File: config.mk
export PLATFORM = asap7
export DESIGN_NAME = alu_control_pipe
export DESIGN_NICKNAME = d
export VERILOG_FILES = /design/src/rtl/alu_control_pipe_pkg.sv /design/src/rtl/alu_control_pipe_decode.sv /design/src/rtl/alu_control_pipe.sv
export SDC_FILE = /design/constraint.sdc
export NUM_CORES = 1
export LEC_CHECK = 0
export ABC_AREA = 1
export BUFFER_PORTS_ARGS = -buffer_cell BUFx2_ASAP7_75t_R
export CAP_MARGIN = 20
export CORE_MARGIN = 1
export CORE_UTILIZATION = 58
export CORNER = BC
export DETAILED_ROUTE_END_ITERATION = 8
export PLACE_DENSITY = 0.91
export SLEW_MARGIN = 15
export SYNTH_ARGS = -nofsm -noshare
export SYNTH_HDL_FRONTEND = slang
export SYNTH_SLANG_ARGS = --single-unit
File: constraint.sdc
# times in ps, capacitances in fF
create_clock -name clk_i -period 250 [get_ports clk_i]
set_input_delay 50 -clock clk_i [delete_from_list [all_inputs] [get_ports clk_i]]
set_output_delay 50 -clock clk_i [all_outputs]
set_load 2 [all_outputs]
File: src/rtl/alu_control_pipe_pkg.sv
// Shared encodings for the registered ALU control decoder: select codes,
// RV32I opcode/funct7 constants, FSM states and small decode helpers.
package alu_control_pipe_pkg;

  localparam int kALU_OP_SEL_WIDTH     = 5;
  localparam int kALU_BRANCH_SEL_WIDTH = 3;

  // ALU op select codes; 0 is reserved as the post-reset value
  localparam logic [4:0] kSAIL_ALUCTL_6to0_ADD     = 5'd1;
  localparam logic [4:0] kSAIL_ALUCTL_6to0_SUB     = 5'd2;
  localparam logic [4:0] kSAIL_ALUCTL_6to0_SLL     = 5'd3;
  localparam logic [4:0] kSAIL_ALUCTL_6to0_SLT     = 5'd4;
  localparam logic [4:0] kSAIL_ALUCTL_6to0_SLTU    = 5'd5;
  localparam logic [4:0] kSAIL_ALUCTL_6to0_XOR     = 5'd6;
  localparam logic [4:0] kSAIL_ALUCTL_6to0_SRL     = 5'd7;
  localparam logic [4:0] kSAIL_ALUCTL_6to0_SRA     = 5'd8;
  localparam logic [4:0] kSAIL_ALUCTL_6to0_OR      = 5'd9;
  localparam logic [4:0] kSAIL_ALUCTL_6to0_AND     = 5'd10;
  localparam logic [4:0] kSAIL_ALUCTL_6to0_BRANCH  = 5'd11;
  localparam logic [4:0] kSAIL_ALUCTL_6to0_ILLEGAL = 5'd12;
  localparam logic [4:0] kSAIL_ALUCTL_6to0_MUL     = 5'd13;
  localparam logic [4:0] kSAIL_ALUCTL_6to0_MULH    = 5'd14;
  localparam logic [4:0] kSAIL_ALUCTL_6to0_MULHSU  = 5'd15;
  localparam logic [4:0] kSAIL_ALUCTL_6to0_MULHU   = 5'd16;
  localparam logic [4:0] kSAIL_ALUCTL_6to0_DIV     = 5'd17;
  localparam logic [4:0] kSAIL_ALUCTL_6to0_DIVU    = 5'd18;
  localparam logic [4:0] kSAIL_ALUCTL_6to0_REM     = 5'd19;
  localparam logic [4:0] kSAIL_ALUCTL_6to0_REMU    = 5'd20;

  // Branch comparator selects; 0 means "not a branch"
  localparam logic [2:0] kBR_NONE = 3'd0;
  localparam logic [2:0] kBR_BEQ  = 3'd1;
  localparam logic [2:0] kBR_BNE  = 3'd2;
  localparam logic [2:0] kBR_BLT  = 3'd3;
  localparam logic [2:0] kBR_BGE  = 3'd4;
  localparam logic [2:0] kBR_BLTU = 3'd5;
  localparam logic [2:0] kBR_BGEU = 3'd6;

  localparam logic [6:0] kRV32I_OPCODE_LUI    = 7'b0110111;
  localparam logic [6:0] kRV32I_OPCODE_AUIPC  = 7'b0010111;
  localparam logic [6:0] kRV32I_OPCODE_JAL    = 7'b1101111;
  localparam logic [6:0] kRV32I_OPCODE_JALR   = 7'b1100111;
  localparam logic [6:0] kRV32I_OPCODE_BRANCH = 7'b1100011;
  localparam logic [6:0] kRV32I_OPCODE_LOAD   = 7'b0000011;
  localparam logic [6:0] kRV32I_OPCODE_STORE  = 7'b0100011;
  localparam logic [6:0] kRV32I_OPCODE_IMMOP  = 7'b0010011;
  localparam logic [6:0] kRV32I_OPCODE_ALUOP  = 7'b0110011;

  localparam logic [6:0] kRV32I_FUNCT7_BASE = 7'b0000000;
  localparam logic [6:0] kRV32I_FUNCT7_ALT  = 7'b0100000;
  localparam logic [6:0] kRV32I_FUNCT7_MEXT = 7'b0000001;

  typedef enum logic [1:0] {
    ST_IDLE    = 2'd0,
    ST_HOLD    = 2'd1,
    ST_MC_WAIT = 2'd2
  } state_e;

  // Base (funct7 = 0) register/immediate op for a given funct3
  function automatic logic [4:0] base_op(input logic [2:0] funct3);
    case (funct3)
      3'b000:  base_op = kSAIL_ALUCTL_6to0_ADD;
      3'b001:  base_op = kSAIL_ALUCTL_6to0_SLL;
      3'b010:  base_op = kSAIL_ALUCTL_6to0_SLT;
      3'b011:  base_op = kSAIL_ALUCTL_6to0_SLTU;
      3'b100:  base_op = kSAIL_ALUCTL_6to0_XOR;
      3'b101:  base_op = kSAIL_ALUCTL_6to0_SRL;
      3'b110:  base_op = kSAIL_ALUCTL_6to0_OR;
      default: base_op = kSAIL_ALUCTL_6to0_AND;
    endcase
  endfunction

  // RV32M op for a given funct3
  function automatic logic [4:0] m_op(input logic [2:0] funct3);
    case (funct3)
      3'b000:  m_op = kSAIL_ALUCTL_6to0_MUL;
      3'b001:  m_op = kSAIL_ALUCTL_6to0_MULH;
      3'b010:  m_op = kSAIL_ALUCTL_6to0_MULHSU;
      3'b011:  m_op = kSAIL_ALUCTL_6to0_MULHU;
      3'b100:  m_op = kSAIL_ALUCTL_6to0_DIV;
      3'b101:  m_op = kSAIL_ALUCTL_6to0_DIVU;
      3'b110:  m_op = kSAIL_ALUCTL_6to0_REM;
      default: m_op = kSAIL_ALUCTL_6to0_REMU;
    endcase
  endfunction

endpackage

File: src/rtl/alu_control_pipe_decode.sv
// Pure combinational RV32I(+M) ALU control decoder with legality checking.
module alu_decode_comb
  import alu_control_pipe_pkg::*;
#(
  parameter int ENABLE_M = 1
) (
  input  logic [6:0]                       opcode,
  input  logic [2:0]                       funct3,
  input  logic [6:0]                       funct7,
  output logic [kALU_OP_SEL_WIDTH-1:0]     op_sel,
  output logic [kALU_BRANCH_SEL_WIDTH-1:0] branch_sel,
  output logic                             illegal,
  output logic                             is_mul,
  output logic                             is_div
);

  // Default every encoding to illegal; legal cases override
  always_comb begin
    op_sel     = kSAIL_ALUCTL_6to0_ILLEGAL;
    branch_sel = kBR_NONE;
    illegal    = 1'b1;
    is_mul     = 1'b0;
    is_div     = 1'b0;
    case (opcode)
      kRV32I_OPCODE_LUI: begin
        op_sel  = kSAIL_ALUCTL_6to0_AND;
        illegal = 1'b0;
      end
      kRV32I_OPCODE_AUIPC: begin
        op_sel  = kSAIL_ALUCTL_6to0_ADD;
        illegal = 1'b0;
      end
      kRV32I_OPCODE_LOAD: begin
        if (funct3 inside {3'b000, 3'b001, 3'b010, 3'b100, 3'b101}) begin
          op_sel  = kSAIL_ALUCTL_6to0_ADD;
          illegal = 1'b0;
        end
      end
      kRV32I_OPCODE_STORE: begin
        if (funct3 inside {3'b000, 3'b001, 3'b010}) begin
          op_sel  = kSAIL_ALUCTL_6to0_ADD;
          illegal = 1'b0;
        end
      end
      // Jumps keep the ILLEGAL select (no ALU work) but are legal instructions
      kRV32I_OPCODE_JAL, kRV32I_OPCODE_JALR: begin
        illegal = 1'b0;
      end
      kRV32I_OPCODE_BRANCH: begin
        illegal = 1'b0;
        op_sel  = kSAIL_ALUCTL_6to0_BRANCH;
        case (funct3)
          3'b000: branch_sel = kBR_BEQ;
          3'b001: branch_sel = kBR_BNE;
          3'b100: branch_sel = kBR_BLT;
          3'b101: branch_sel = kBR_BGE;
          3'b110: branch_sel = kBR_BLTU;
          3'b111: branch_sel = kBR_BGEU;
          default: begin
            illegal = 1'b1;
            op_sel  = kSAIL_ALUCTL_6to0_ILLEGAL;
          end
        endcase
      end
      kRV32I_OPCODE_IMMOP: begin
        if (funct3 == 3'b001) begin
          if (funct7 == kRV32I_FUNCT7_BASE) begin
            op_sel  = kSAIL_ALUCTL_6to0_SLL;
            illegal = 1'b0;
          end
        end else if (funct3 == 3'b101) begin
          if (funct7 == kRV32I_FUNCT7_BASE) begin
            op_sel  = kSAIL_ALUCTL_6to0_SRL;
            illegal = 1'b0;
          end else if (funct7 == kRV32I_FUNCT7_ALT) begin
            op_sel  = kSAIL_ALUCTL_6to0_SRA;
            illegal = 1'b0;
          end
        end else begin
          // funct7 bits are immediate bits here, so there is no SUB form
          op_sel  = base_op(funct3);
          illegal = 1'b0;
        end
      end
      kRV32I_OPCODE_ALUOP: begin
        if (funct7 == kRV32I_FUNCT7_BASE) begin
          op_sel  = base_op(funct3);
          illegal = 1'b0;
        end else if (funct7 == kRV32I_FUNCT7_ALT) begin
          if (funct3 == 3'b000) begin
            op_sel  = kSAIL_ALUCTL_6to0_SUB;
            illegal = 1'b0;
          end else if (funct3 == 3'b101) begin
            op_sel  = kSAIL_ALUCTL_6to0_SRA;
            illegal = 1'b0;
          end
        end else if ((funct7 == kRV32I_FUNCT7_MEXT) && (ENABLE_M != 0)) begin
          op_sel  = m_op(funct3);
          illegal = 1'b0;
          is_mul  = ~funct3[2];
          is_div  = funct3[2];
        end
      end
      default: ;
    endcase
  end

endmodule

File: src/rtl/alu_control_pipe.sv
// Registered, valid/ready ALU control stage between decode and execute.
// Single-cycle ops are held one cycle after accept; RV32M ops wait out a
// parametrised latency first. Illegal decodes are counted (saturating).
module alu_control_pipe
  import alu_control_pipe_pkg::*;
#(
  parameter int ENABLE_M      = 1,
  parameter int MUL_LATENCY   = 2,
  parameter int DIV_LATENCY   = 33,
  parameter int ILL_CNT_WIDTH = 8
) (
  input  logic                             clk_i,
  input  logic                             reset_i,
  input  logic                             valid_i,
  output logic                             ready_o,
  input  logic [6:0]                       opcode_i,
  input  logic [2:0]                       funct3_i,
  input  logic [6:0]                       funct7_i,
  input  logic                             flush_i,
  output logic                             valid_o,
  input  logic                             ready_i,
  output logic [kALU_OP_SEL_WIDTH-1:0]     alu_op_sel_o,
  output logic [kALU_BRANCH_SEL_WIDTH-1:0] alu_branch_sel_o,
  output logic                             illegal_o,
  output logic                             multicycle_o,
  output logic                             busy_o,
  output logic [ILL_CNT_WIDTH-1:0]         ill_cnt_o
);

  // Countdown reload values: MC_WAIT lasts LAT-1 cycles
  localparam logic [7:0] kMUL_CNT = 8'(MUL_LATENCY - 1);
  localparam logic [7:0] kDIV_CNT = 8'(DIV_LATENCY - 1);

  state_e state, state_next;
  logic [7:0] cnt, cnt_next;
  logic       accept;
  logic       load;

  logic [kALU_OP_SEL_WIDTH-1:0]     dec_op_sel;
  logic [kALU_BRANCH_SEL_WIDTH-1:0] dec_branch_sel;
  logic                             dec_illegal;
  logic                             dec_is_mul;
  logic                             dec_is_div;
  logic [7:0]                       lat_cnt;

  logic [kALU_OP_SEL_WIDTH-1:0]     op_sel_p1;
  logic [kALU_BRANCH_SEL_WIDTH-1:0] branch_sel_p1;
  logic                             illegal_p1;
  logic                             multicycle_p1;
  logic [ILL_CNT_WIDTH-1:0]         ill_cnt;

  alu_decode_comb #(
    .ENABLE_M (ENABLE_M)
  ) u_decode (
    .opcode     (opcode_i),
    .funct3     (funct3_i),
    .funct7     (funct7_i),
    .op_sel     (dec_op_sel),
    .branch_sel (dec_branch_sel),
    .illegal    (dec_illegal),
    .is_mul     (dec_is_mul),
    .is_div     (dec_is_div)
  );

  assign ready_o = !reset_i && !flush_i &&
                   ((state == ST_IDLE) || ((state == ST_HOLD) && ready_i));
  assign accept  = valid_i && ready_o;
  assign lat_cnt = dec_is_div ? kDIV_CNT : kMUL_CNT;

  // Next-state and countdown logic; flush overrides everything but reset
  always_comb begin
    state_next = state;
    cnt_next   = cnt;
    load       = 1'b0;
    if (flush_i) begin
      state_next = ST_IDLE;
      cnt_next   = 8'd0;
    end else begin
      case (state)
        ST_IDLE: begin
          if (accept) load = 1'b1;
        end
        ST_HOLD: begin
          if (ready_i) begin
            if (accept) load = 1'b1;
            else        state_next = ST_IDLE;
          end
        end
        ST_MC_WAIT: begin
          if (cnt <= 8'd1) begin
            state_next = ST_HOLD;
            cnt_next   = 8'd0;
          end else begin
            cnt_next = cnt - 8'd1;
          end
        end
        default: state_next = ST_IDLE;
      endcase
      // A latency of 1 skips MC_WAIT entirely
      if (load) begin
        if ((dec_is_mul || dec_is_div) && (lat_cnt != 8'd0)) begin
          state_next = ST_MC_WAIT;
          cnt_next   = lat_cnt;
        end else begin
          state_next = ST_HOLD;
          cnt_next   = 8'd0;
        end
      end
    end
  end

  // FSM state and countdown register
  always_ff @(posedge clk_i) begin
    if (reset_i) begin
      state <= ST_IDLE;
      cnt   <= 8'd0;
    end else begin
      state <= state_next;
      cnt   <= cnt_next;
    end
  end

  // ---- stage p1: decoded result captured on accept ----
  // Result registers load only on accept so they stay stable while held
  always_ff @(posedge clk_i) begin
    if (reset_i) begin
      op_sel_p1     <= '0;
      branch_sel_p1 <= '0;
      illegal_p1    <= 1'b0;
      multicycle_p1 <= 1'b0;
    end else if (load) begin
      op_sel_p1     <= dec_op_sel;
      branch_sel_p1 <= dec_branch_sel;
      illegal_p1    <= dec_illegal;
      multicycle_p1 <= dec_is_mul || dec_is_div;
    end
  end

  // Saturating count of accepted illegal encodings
  always_ff @(posedge clk_i) begin
    if (reset_i) begin
      ill_cnt <= '0;
    end else if (accept && dec_illegal && (ill_cnt != {ILL_CNT_WIDTH{1'b1}})) begin
      ill_cnt <= ill_cnt + 1'b1;
    end
  end

  assign valid_o          = (state == ST_HOLD);
  assign busy_o           = (state == ST_MC_WAIT);
  assign alu_op_sel_o     = op_sel_p1;
  assign alu_branch_sel_o = branch_sel_p1;
  assign illegal_o        = illegal_p1;
  assign multicycle_o     = multicycle_p1;
  assign ill_cnt_o        = ill_cnt;

endmodule

==> run_results.csv <==
group,metric,value,unit
outcome,run_status,"complete, no violations",
logic_synthesis,netlist_area,34.6,sq um
global_routing,use_m4,0.0143,
global_routing,grt_pass1_wl,1060,microns
sta,setup_tns,0,ps
floorplan,dieHeight,9.72,microns
place,place_congestion,0.543,
clocking,cts.sinks,28,
clocking,htreeDepth,1,
worst_setup_path,worstPathArrival,254,ps
logic_synthesis,syn-num-nets,331,
floorplan,die-area,94.5,sq um
power,worst_ir_drop_vdd,2.82,mV
logic_synthesis,synth_xor_area_frac,0.0278,
place,place_ws,13.5,ps
worst_setup_path,cp-end-kind,"flop",
job,drv_cap,0,
clocking,clk_latency,37,ps
worst_setup_path,crit_required,281,ps
logic_synthesis,synth_top_area_share,0.236,
final_layout,drive_gt1_frac,0.379,
route,wirelength,620,microns
logic_synthesis,yosysWarnings,1,
worst_setup_path,r2r_slack,27,ps
worst_setup_path,crit_fanout,6,
final_layout,nets,379,
sta,fin_crit,223,ps
route,ant_nets,0,
logic_synthesis,synth_area_per_cell,0.112,sq um
hold_path,hold_class,"input pin to flop",
global_routing,grt_max_degree,16,
place,placedInstanceArea,39.3,sq um
logic_synthesis,ys_types,29,
final_layout,finalCoreUtilization,0.684,
clocking,cts_buffer_depth,2,
floorplan,pin_count,43,
sta,setup_violations,0,
worst_setup_path,cp-start-kind,"flop",
route,drtIter0Drc,35,
sta,slew_violations,0,
clocking,ctsResizeCount,0,
logic_synthesis,synth_flop_cell,"DFFHQNx1",
place,port_buffers,42,
floorplan,start_util,0.597,
power,p_per_area,8430,nW/um^2
floorplan,row_count,28,
logic_synthesis,async_flop_share,0,
clocking,cts_tree,"done",
sta,tightest_slew,55.7,ps
logic_synthesis,synth_comb_area_leader,"simple AND/OR/NAND/NOR gates",
global_routing,grt.total_usage,0.0829,
sta,final.setup_skew,2.46,ps
logic_synthesis,synthCells,309,
global_routing,grtUsagem3,0.179,
sta,grt_setup_unrepaired,"no",
sta,fin_crit_sh,0.893,
final_layout,area_growth_syn_to_layout,14.6,%
global_routing,grt_pass1_vias,2478,
global_routing,m2_usage,0.180,
logic_synthesis,synth_area_leaders,"DFFHQNx1 (24%), NOR2x1 (9.6%), AOI21x1 (7.8%)",
sta,slew_headroom,0.826,
place,hpwl,543,microns
floorplan,coreArea,58.0,sq um
floorplan,die_w,9.72,microns
logic_synthesis,ys_ff_latch,28,
power,p_leak,0.0254,uW
sta,final_hold_viol_count,0,
global_routing,top_usage_layer,"M2",
clocking,cts_root_buf,"BUFx2",
sta,setup_slack,26.8,ps
route,wl_per_cell,1.50,microns
logic_synthesis,synth_compound_area_frac,0.241,
logic_synthesis,yosysTopAreaCell,"DFFHQNx1",
final_layout,finalInstanceArea,39.6,sq um
global_routing,grt.overflow.total,0,
route,first_pass_iters,4,
route,avgViaCountPerCell,6.23,
worst_setup_path,critPathKind,"flop to flop",
logic_synthesis,synth_seq_area_share,0.236,
route,drc,0,
clocking,clkTransAtPathRegs,34,ps
route,vias,2566,
logic_synthesis,synth-simple-area-share,0.399,
clocking,postCtsSetupBuffers,0,
clocking,cts_buffers,3,
logic_synthesis,synthAdderAreaFrac,0,
final_layout,n_fill_cell,320,
sta,max_freq,4480,MHz
final_layout,num_antenna_cells,0,
clocking,ctsHoldBuffers,0,
cell usage in the layout (no fill, tap or decap), drive strengths merged:
| cell | instances |
|---|---|
| AND2 | 19 |
| AND3 | 14 |
| AND4 | 2 |
| AO21 | 17 |
| AO32 | 1 |
| AOI21 | 23 |
| BUF | 53 |
| DFFHQN | 28 |
| INV | 56 |
| NAND2 | 35 |
| NAND3 | 6 |
| NOR2 | 49 |
| NOR3 | 3 |
| OA21 | 18 |
| OA211 | 6 |
| OAI21 | 13 |
| OR2 | 1 |
| OR3 | 1 |
| OR4 | 5 |
| XNOR2 | 2 |
| XOR2 | 4 |
cells by family after synthesis:
| logic type | Yosys count |
|---|---|
| AO/OA/AOI/OAI | 78 |
| buffers and inverters | 62 |
| flip-flops | 28 |
| XOR/XNOR | 6 |
| AND/OR/NAND/NOR | 135 |
worst max-delay path: stages, from the launching register on:
cell	delay (ps)
DFFHQNx1	50
NOR2x1	21
NAND2x2	16
NOR2x2	12
AND2x2	20
AOI21x1	15
INVx2	16
AOI21x1	26
BUFx3	22
NAND2x1	8
AOI21x1	8
synth_stat cells, types with 3 or more instances:
| library cell | n |
|---|---|
| AND2x2 | 19 |
| AND3x1 | 13 |
| AO21x1 | 17 |
| AOI21x1 | 23 |
| BUFx2 | 4 |
| DFFHQNx1 | 28 |
| INVx1 | 43 |
| INVx2 | 9 |
| NAND2x1 | 29 |
| NAND2x2 | 6 |
| NAND3x1 | 5 |
| NOR2x1 | 38 |
| NOR2x2 | 11 |
| NOR3x1 | 3 |
| OA211x2 | 6 |
| OA21x2 | 18 |
| OAI21x1 | 13 |
| OR4x1 | 5 |
| XOR2x2 | 4 |
sequential cells by signal, summed over array words and instances (netlist names):
name and count:
alu_op_sel_o 5, alu_branch_sel_o 3, state 2, illegal_o 1, ill_cnt_o 8, cnt 8
multicycle_o 1
metrics by stage:
step           std cells  power [uW]  hold slack [ps]
3_5_place_dp         408         264             37.3
2_1_floorplan        309         242             35.4
6_report             412         334             31.8
4_1_cts              412         334             31.7
3_3_place_gp         408         263             36.3
5_1_grt              412         342             32.2
final timing paths:
check / depth (start not counted) / to / start
worst min register to register: 1 / ill_cnt_o[7] / ill_cnt_o[7]
worst min-delay path: 3 / cnt[5] / funct3_i[2]
worst max-delay path: 10 / ill_cnt_o[6] / ill_cnt_o[0]
worst max register to register: 10 / ill_cnt_o[6] / ill_cnt_o[0]
power by group:
| part | leakage (uW) | internal, uW | switching (uW) |
|---|---|---|---|
| Combinational | 0.0206 | 31.7 | 50.7 |
| Clock | 0.000217 | 26.1 | 50.7 |
| Sequential | 0.00460 | 173 | 2.27 |
per-layer routing:
metal / routed length (microns) / vias up
M1: - / 1081
M2: 241 / 1330
M3: 316 / 132
M4: 41 / 23
M5: 21 / 0
M6: 0 / 0
M7: 0 / -
final cells by class:
cell class	count	area (sq um)	share of cell area
Tap cell	56	1.63	0.0412
Timing Repair Buffer	49	3.67	0.0927
Inverter	56	2.73	0.0688
Sequential cell	28	8.16	0.206
Multi-Input combinational cell	219	23.1	0.583
Clock buffer	4	0.335	0.00846
Power figures use the tool's default switching activity.
